File: src/rtl/keccak_pkg.sv
// Shared Keccak constants, squeeze FSM encoding and lane addressing helper.
package keccak_pkg;

  localparam int unsigned LANE_WIDTH    = 64;
  localparam int unsigned DIM_SIZE      = 5;
  localparam int unsigned NUM_LANES     = DIM_SIZE * DIM_SIZE;
  localparam int unsigned STATE_WIDTH   = NUM_LANES * LANE_WIDTH;
  localparam int unsigned IDX_WIDTH     = 5;
  localparam int unsigned RATE_SHAKE128 = 21;
  localparam int unsigned RATE_SHAKE256 = 17;

  typedef enum logic [1:0] {
    SQ_IDLE      = 2'd0,
    SQ_WAIT_PERM = 2'd1,
    SQ_STREAM    = 2'd2
  } sq_state_e;

  // Bit offset of lane (x,y) within the flat state.
  function automatic int unsigned lane_off(input int unsigned x, input int unsigned y);
    return (y * DIM_SIZE + x) * LANE_WIDTH;
  endfunction

endpackage

File: src/rtl/keccak_lane_select.sv
// Combinational N_LANES:1 selector of 64-bit lanes from a flat rate buffer.
module keccak_lane_select
  import keccak_pkg::*;
#(
  parameter int unsigned N_LANES = RATE_SHAKE128
) (
  input  logic [N_LANES*LANE_WIDTH-1:0] lanes_flat,
  input  logic [IDX_WIDTH-1:0]          idx,
  output logic [LANE_WIDTH-1:0]         lane_c
);

  // Out-of-range indices return zero.
  always_comb begin
    lane_c = '0;
    for (int unsigned i = 0; i < N_LANES; i++) begin
      if (idx == IDX_WIDTH'(i)) begin
        lane_c = lanes_flat[lane_off(i % DIM_SIZE, i / DIM_SIZE) +: LANE_WIDTH];
      end
    end
  end

endmodule

File: src/rtl/keccak_squeeze.sv
// Keccak squeeze reader: streams rate lanes of the permuted state one lane per
// beat and requests further permutations while output is still owed.
// Optional feature macro: KECCAK_SQUEEZE_ABORT_EN adds an abort input.
module keccak_squeeze
  import keccak_pkg::*;
#(
  parameter int unsigned RATE_LANES = RATE_SHAKE128,
  parameter int unsigned LEN_WIDTH  = 16
) (
  input  logic                   clk,
  input  logic                   rst,
`ifdef KECCAK_SQUEEZE_ABORT_EN
  input  logic                   abort,
`endif
  input  logic                   start,
  input  logic [LEN_WIDTH-1:0]   len_lanes,
  output logic                   perm_req,
  input  logic                   state_valid,
  input  logic [STATE_WIDTH-1:0] state_in_flat,
  output logic [LANE_WIDTH-1:0]  out_data,
  output logic                   out_valid,
  input  logic                   out_ready,
  output logic                   out_last,
  output logic                   busy,
  output logic                   done
);

  localparam int unsigned BUF_WIDTH = RATE_LANES * LANE_WIDTH;

  sq_state_e              state_q, state_d;
  logic [LEN_WIDTH-1:0]   remaining_q, remaining_d;
  logic [IDX_WIDTH-1:0]   lane_idx_q, lane_idx_d;
  logic [BUF_WIDTH-1:0]   buf_q, buf_d;
  logic [LANE_WIDTH-1:0]  out_data_q, out_data_d;
  logic                   out_valid_q, out_valid_d;
  logic                   out_last_q, out_last_d;
  logic                   perm_req_q, perm_req_d;
  logic                   busy_q, busy_d;
  logic                   done_q, done_d;
  logic [IDX_WIDTH-1:0]   next_idx;
  logic [LANE_WIDTH-1:0]  next_lane_c;
  logic                   beat;
  logic                   unused_state;

  // Capacity lanes are never read; fold them away explicitly.
  assign unused_state = ^state_in_flat;

  assign next_idx = lane_idx_q + IDX_WIDTH'(1);
  assign beat     = out_valid_q & out_ready;

  keccak_lane_select #(
    .N_LANES (RATE_LANES)
  ) u_lane_select (
    .lanes_flat (buf_q),
    .idx        (next_idx),
    .lane_c     (next_lane_c)
  );

  // Next-state, counter and registered-output computation.
  always_comb begin
    state_d     = state_q;
    remaining_d = remaining_q;
    lane_idx_d  = lane_idx_q;
    buf_d       = buf_q;
    out_data_d  = out_data_q;
    out_valid_d = out_valid_q;
    out_last_d  = out_last_q;
    perm_req_d  = 1'b0;
    done_d      = 1'b0;

    case (state_q)
      SQ_IDLE: begin
        if (start) begin
          if (len_lanes == '0) begin
            done_d = 1'b1;
          end else begin
            remaining_d = len_lanes;
            perm_req_d  = 1'b1;
            state_d     = SQ_WAIT_PERM;
          end
        end
      end
      SQ_WAIT_PERM: begin
        if (state_valid) begin
          buf_d       = state_in_flat[BUF_WIDTH-1:0];
          lane_idx_d  = '0;
          out_data_d  = state_in_flat[lane_off(0, 0) +: LANE_WIDTH];
          out_valid_d = 1'b1;
          out_last_d  = (remaining_q == LEN_WIDTH'(1));
          state_d     = SQ_STREAM;
        end
      end
      SQ_STREAM: begin
        if (beat) begin
          remaining_d = remaining_q - LEN_WIDTH'(1);
          lane_idx_d  = next_idx;
          if (remaining_q == LEN_WIDTH'(1)) begin
            state_d     = SQ_IDLE;
            done_d      = 1'b1;
            out_valid_d = 1'b0;
            out_last_d  = 1'b0;
          end else if (lane_idx_q == IDX_WIDTH'(RATE_LANES - 1)) begin
            state_d     = SQ_WAIT_PERM;
            perm_req_d  = 1'b1;
            out_valid_d = 1'b0;
            out_last_d  = 1'b0;
          end else begin
            out_data_d = next_lane_c;
            out_last_d = (remaining_q == LEN_WIDTH'(2));
          end
        end
      end
      default: begin
        state_d = SQ_IDLE;
      end
    endcase

`ifdef KECCAK_SQUEEZE_ABORT_EN
    if (abort) begin
      state_d     = SQ_IDLE;
      remaining_d = '0;
      lane_idx_d  = '0;
      buf_d       = buf_q;
      out_valid_d = 1'b0;
      out_last_d  = 1'b0;
      perm_req_d  = 1'b0;
      done_d      = 1'b0;
    end
`endif

    busy_d = (state_d != SQ_IDLE);
  end

  // State and output registers with synchronous reset.
  always_ff @(posedge clk) begin
    if (rst) begin
      state_q     <= SQ_IDLE;
      remaining_q <= '0;
      lane_idx_q  <= '0;
      buf_q       <= '0;
      out_data_q  <= '0;
      out_valid_q <= 1'b0;
      out_last_q  <= 1'b0;
      perm_req_q  <= 1'b0;
      busy_q      <= 1'b0;
      done_q      <= 1'b0;
    end else begin
      state_q     <= state_d;
      remaining_q <= remaining_d;
      lane_idx_q  <= lane_idx_d;
      buf_q       <= buf_d;
      out_data_q  <= out_data_d;
      out_valid_q <= out_valid_d;
      out_last_q  <= out_last_d;
      perm_req_q  <= perm_req_d;
      busy_q      <= busy_d;
      done_q      <= done_d;
    end
  end

  assign perm_req  = perm_req_q;
  assign out_data  = out_data_q;
  assign out_valid = out_valid_q;
  assign out_last  = out_last_q;
  assign busy      = busy_q;
  assign done      = done_q;

endmodule

File: config.mk
export PLATFORM = asap7
export DESIGN_NAME = keccak_squeeze
export DESIGN_NICKNAME = d
export VERILOG_FILES = /design/src/rtl/keccak_pkg.sv /design/src/rtl/keccak_lane_select.sv /design/src/rtl/keccak_squeeze.sv
export SDC_FILE = /design/constraint.sdc
export NUM_CORES = 2
export LEC_CHECK = 0
export ABC_AREA = 0
export BUFFER_PORTS_ARGS = -buffer_cell BUFx2_ASAP7_75t_R
export CORE_AREA = 1 1 56.1 56.3
export CORNER = TC
export DETAILED_ROUTE_END_ITERATION = 7
export DIE_AREA = 0 0 57.1 57.3
export GPL_TIMING_DRIVEN = 0
export HOLD_SLACK_MARGIN = 12.0
export PLACE_DENSITY = 0.56
export RECOVER_POWER = 25
export SLEW_MARGIN = 20
export SYNTH_ARGS = -nofsm -noshare
export SYNTH_HDL_FRONTEND = slang
export SYNTH_SLANG_ARGS = --single-unit
export TNS_END_PERCENT = 1
File: constraint.sdc
# times in ps, capacitances in fF
create_clock -name clk -period 702 [get_ports clk]
set_clock_uncertainty 10 [all_clocks]
set_input_delay 70.2 -clock clk [delete_from_list [all_inputs] [get_ports clk]]
set_output_delay 70.2 -clock clk [all_outputs]
set_load 2 [all_outputs]
Word-level counts from Yosys, hierarchy flattened
Index checks and enable logic that the tools add are counted.
Widths: inputs -> output; s select.

storage, ports and cells
  output and inout port bits = 69
  register bits = 1436
  bits of input ports = 1621

operators by class
  bitwise gates (word level) = 1
  reductions and logical operators = 11
  muxes and demuxes = 61
  equal/unequal tests = 32
  $add $sub $neg = 2

operators by type and width
  cell                   number
  $mux 64                25
  $pmux 64 s2            1
  $mux 16                3
  $eq 5x4->1 const B     8
  $pmux 16 s2            1
  $eq 5x5->1 const B     6
  $eq 5x3->1 const B     4
  $mux 1                 17
  $eq 16x1->1 const B    1
  $eq 16x2->1 const B    1
  $logic_not 16->1       1
  $sub 16x1->16 const B  1
  $mux 2                 6
  $ne 2x2->1 const B     6
  $eq 5x2->1 const B     2
  $mux 5                 2
  $pmux 5 s2             1
  $pmux 1 s2             4
  $reduce_and 4->1       2
  $pmux 2 s3             1
  $reduce_bool 2->1      3
  $add 5x1->5 const B    1
  $eq 5x1->1 const B     1
  $logic_not 5->1        1
  8 further kinds        8

Logic depth before layout (Yosys ltp)
  word-level depth = 27
  mapped depth = 13
  depth with buffers taken out = 9

Cells and area by module
A second synthesis with hierarchy kept.

second synthesis, totals
  cell total of the unflattened synthesis = 8258
  area total of the unflattened synthesis = 1030.033 µm²

by module, submodules not included
  module              area an instance (µm²)  cells an instance  instances  seq. area each (µm²)
  keccak_squeeze      843.205                 6496               1          418.738
  keccak_lane_select  186.828                 1762               1          0.000

Worst setup path before layout
No wires, ideal clock.

  path type = register to register
  start = register lane_idx_q[1]
  end = register out_data_q[61], in the netlist out_data[61]
  clock period less this slack = 406.0 ps
  data arrival time = 375.3 ps
  setup time = 20.7 ps
  slack = 296.0 ps
  cell stages (with the launch flop) = 12
  path through = DFFHQNx1 BUFx6f NOR3x1 NAND2x1 BUFx2 OA222x2 OA211x2 OA211x2 AO221x1 AO222x2 OA21x2 AOI21x1

on the way
  longest elaborated chain between the ends = 27

RTL lines
  item                    line                      text
  start, declared         keccak_squeeze.sv:32      logic [IDX_WIDTH-1:0] lane_idx_q, lane_idx_d;
  start signal, assigned  keccak_squeeze.sv:150     lane_idx_q <= lane_idx_d;
  $add 5x1->5             keccak_squeeze.sv:48      assign next_idx = lane_idx_q + IDX_WIDTH'(1);
  $logic_not 5->1         keccak_lane_select.sv:16  if (idx == IDX_WIDTH'(i)) begin
  $mux 64 (21 in series)  keccak_lane_select.sv:16
  $mux 64                 keccak_squeeze.sv:102     end else if (lane_idx_q == IDX_WIDTH'(RATE_LANES - 1)) begin
  $mux 64                 keccak_squeeze.sv:97      if (remaining_q == LEN_WIDTH'(1)) begin
  $mux 64                 keccak_squeeze.sv:94      if (beat) begin
  $pmux 64 s2             keccak_squeeze.sv:71      case (state_q)
  end signal, assigned    keccak_squeeze.sv:152     out_data_q <= out_data_d;
  end, declared           keccak_squeeze.sv:34      logic [LANE_WIDTH-1:0] out_data_q, out_data_d;

Parallel ways exist; a longest one is shown, timed or not. The select of a mux whose other input is x is not followed.
A chain may end at the register's enable or synchronous reset.

Worst setup path after layout
  start = register lane_idx_q[1]
  end = register out_data_q[5], in the netlist out_data[5]

The elaborated chain is that of the path after synthesis.

==> impl_metrics.yaml <==
run_status:
  status: "finished, violations left"
  violations: "negative hold slack"
clock_network:
  clk_path_buf_depth: 4
  post-cts-setup-buffers: 0
  clkTransAtPathRegs_ps: 20
  cts.sinks: 1436
  cts_made_buffers: 89
  clockRootBuffer: "BUFx16f"
  clk_latency_ps: 126
  cts_tree: "built"
  htreeDepth: 3
final_layout:
  regArea_um2: 419
  num-nets-final: 13309
  drive_gt1_share_pct: 69.3
  syn2layout_area_growth_pct: 48.4
  n_fill_cell: 14643
  multi_input_area_um2: 446
  diodes: 0
die:
  design.core.area_mm2: 0.00303
  ios: 1690
  die_x_um: 57.1
  die_h_um: 57.3
  start_util_pct: 30.5
  dieArea_mm2: 0.00327
  rows: 204
hold_path:
  worstHoldPathType: "in2reg"
  min_from: "state_in_flat[994]"
logic_synthesis:
  netlist_area_um2: 923
  async_flop_share_pct: 0
  synthTopCellsByArea: "DFFHQNx1 (45%), OA211x2 (18%), NAND2x1 (13%)"
  synthSimpleGateAreaFrac_pct: 16.4
  synth-compound-area-share_pct: 32.0
  synth_comb_area_leader: "compound AO/OA/AOI/OAI gates"
  synth_top_cell_by_area: "DFFHQNx1"
  synth-seq-cells: 1436
  synthAdderAreaFrac_pct: 0
  ys_seq_area_share_pct: 45.4
  synth_ff_type: "DFFHQNx1"
  synth.avg_cell_area_um2: 0.145
  synth_xor_xnor_area_share_pct: 0
  synthCells: 6383
  yosysTopAreaCellShare_pct: 45.4
  synth_cell_types: 37
  yosysWarningCount: 1
  syn_nets: 8004
placed_design:
  dp_slack_ps: 139
  hpwl_um: 42000
  place.gp.congestion: 0.661
  io_buffers: 1433
route:
  totalWireLength_um: 52700
  route.detailed.drc: 0
  ant_nets: 0
  first_pass_iters: 6
  viasPerCell: 8.34
  num_vias: 103115
  routedWlPerCell_um: 4.26
  drt_iter0_drc: 2395
timing:
  clock.fmax_mhz: 1720
  hold_viol: 99
  hold_ws_ps: -21.6
  setup_viol: 0
  finalCriticalPeriod_ps: 582
  setup_ws_ps: 120
  drv_slew: 0
  fin_crit_sh_pct: 82.9
  rsz0062_at_grt: "no"
  fin_tns_setup_ps: 0
  max_slew.worst_pin.slew_ps: 178
  slew_headroom_pct: 44.4
global_route:
  grt_first_pass_wirelength_um: 64900
  grt_usage_pct: 17.8
  grtUsagem3_pct: 31.0
  use_m2_pct: 42.5
  grt_max_degree: 24
  grtUsagem4_pct: 10.2
  busiest_layer: "M2"
  grt_overflow: 0
  grt_pass1_vias: 77724
setup_path:
  reg2reg_from: "lane_idx_q[1]"
  worstSetupEndpointType: "register"
  critical-path-max-stage-delay_ps: 74
  crit_end: "out_data[5]"
  crit_path_start: "lane_idx_q[1]"
  start_kind: "register"
  reg2reg_setup_slack_ps: 120
  slowest_stage: "NAND2x1"
  crit_arrival_ps: 674
  reg2reg_depth: 11
  crit_fanout: 10
  worstPathCellList: "BUFx6f > NOR3x1 > NAND2x1 > BUFx3 > OA222x2 > OA211x2 > OA211x2 > AO221x1 > AO222x2 > OA21x2 > AOI21x1"
  cp.required_ps: 795
  cp_common_cell: "OA211x2"
  r2r-end: "out_data[5]"
  criticalPathCategory: "reg2reg"
power:
  p_per_area_mw_per_mm2: 4680
  max-vdd-ir-drop_mv: 3.01
  p_leak_uw: 1.36
run:
  maxCapViolCount: 0
## final cells by class
type / count / share of cell area (%)
Multi-Input combinational cell: 4104 / 32.6
Timing Repair Buffer: 5214 / 27.8
Buffer: 687 / 3.71
Clock buffer: 134 / 3.30
Tap cell: 614 / 1.31
Sequential cell: 1436 / 30.6
Inverter: 156 / 0.506
Clock inverter: 22 / 0.232
## synthesized netlist by cell type (all sizes together) (57+ instances only)
library cell / instances
DFFHQN: 1436
AND3: 133
OR2: 57
OA222: 173
BUF: 687
AO21: 156
INV: 156
OA22: 144
OA211: 1389
OA21: 229
NAND2: 1364
AO222: 61
AO221: 141
AND4: 60
## cells by family after synthesis
| kind of cell | after synthesis |
|---|---|
| AOI/OAI and AO/OA | 2395 |
| buffers and inverters | 843 |
| and+or+nand+nor | 1709 |
| DFF | 1436 |
## flip-flops by register name (all words and copies together), names as in the netlist, 2 cells and up
signal	count
lane_idx_q	5
state_q	2
buf_q	1344
remaining_q	16
out_data	64
## worst min-delay path by stage
stage / to / depth (start not counted)
6_report: buf_q[994] / 2
5_1_grt: buf_q[1041] / 2
4_1_cts: buf_q[1156] / 2
3_5_place_dp: out_data[21] / 1
3_3_place_gp: out_data[16] / 1
2_1_floorplan: out_data[10] / 1
## through the flow
stage,instance area [um2],utilization (%),std cells,hold WS [ps],total power [uW]
floorplan,923,-,6383,40.6,3340
global placement,1050,34.5,8430,41.9,3670
detailed placement,1050,34.5,8430,42.1,3670
CTS,1220,40.2,10305,-50.7,6170
global route,1370,45.2,12367,-30.8,6500
finish,1370,45.2,12367,-21.6,6410
## layout by cell type (no fill, tap or decap), types with 17 or more instances in the layout
| master | count |
|---|---|
| OR2x2 | 57 |
| BUFx4f | 17 |
| OAI22x1 | 51 |
| BUFx24 | 85 |
| NOR2x1 | 17 |
| OR3x1 | 22 |
| AO21x1 | 156 |
| OA21x2 | 229 |
| INVx1 | 152 |
| AOI21x1 | 28 |
| NAND2x1 | 1362 |
| AO221x1 | 141 |
| AND2x2 | 28 |
| OA222x2 | 173 |
| AND3x1 | 133 |
| AND4x1 | 60 |
| OA211x2 | 1389 |
| OA22x2 | 144 |
| DFFHQNx1 | 1436 |
| AO222x2 | 61 |
| BUFx2 | 5897 |
## where the power goes
group          switching [uW]  total [uW]  internal, uW  leakage (uW)
sequential                128        2780          2650         0.319
combinational             531        1220           689         0.965
clock                     970        2410          1450        0.0747
total                    1630        6410          4780          1.36
## worst max-delay path, delay by kind of cell (launching register included)
kind | cells | cell delay [ps]
buf+inv | 2 | 89
flops | 1 | 71
simple gates | 2 | 114
compound gates | 7 | 255
## per-layer routing
metal  routed length, um  up-vias
M2                 19600    56317
M7                     3        -
M5                  2240       38
M6                    40        4
M1                     -    34309
M4                  8940     1504
M3                 21900    10943
## repair_timing
item                       CTS  global route
hold endpoints to repair  1429          1117
gates resized for setup      0             0
hold buffers              1719          2062
No activity file was read; power rests on OpenSTA's default activity.
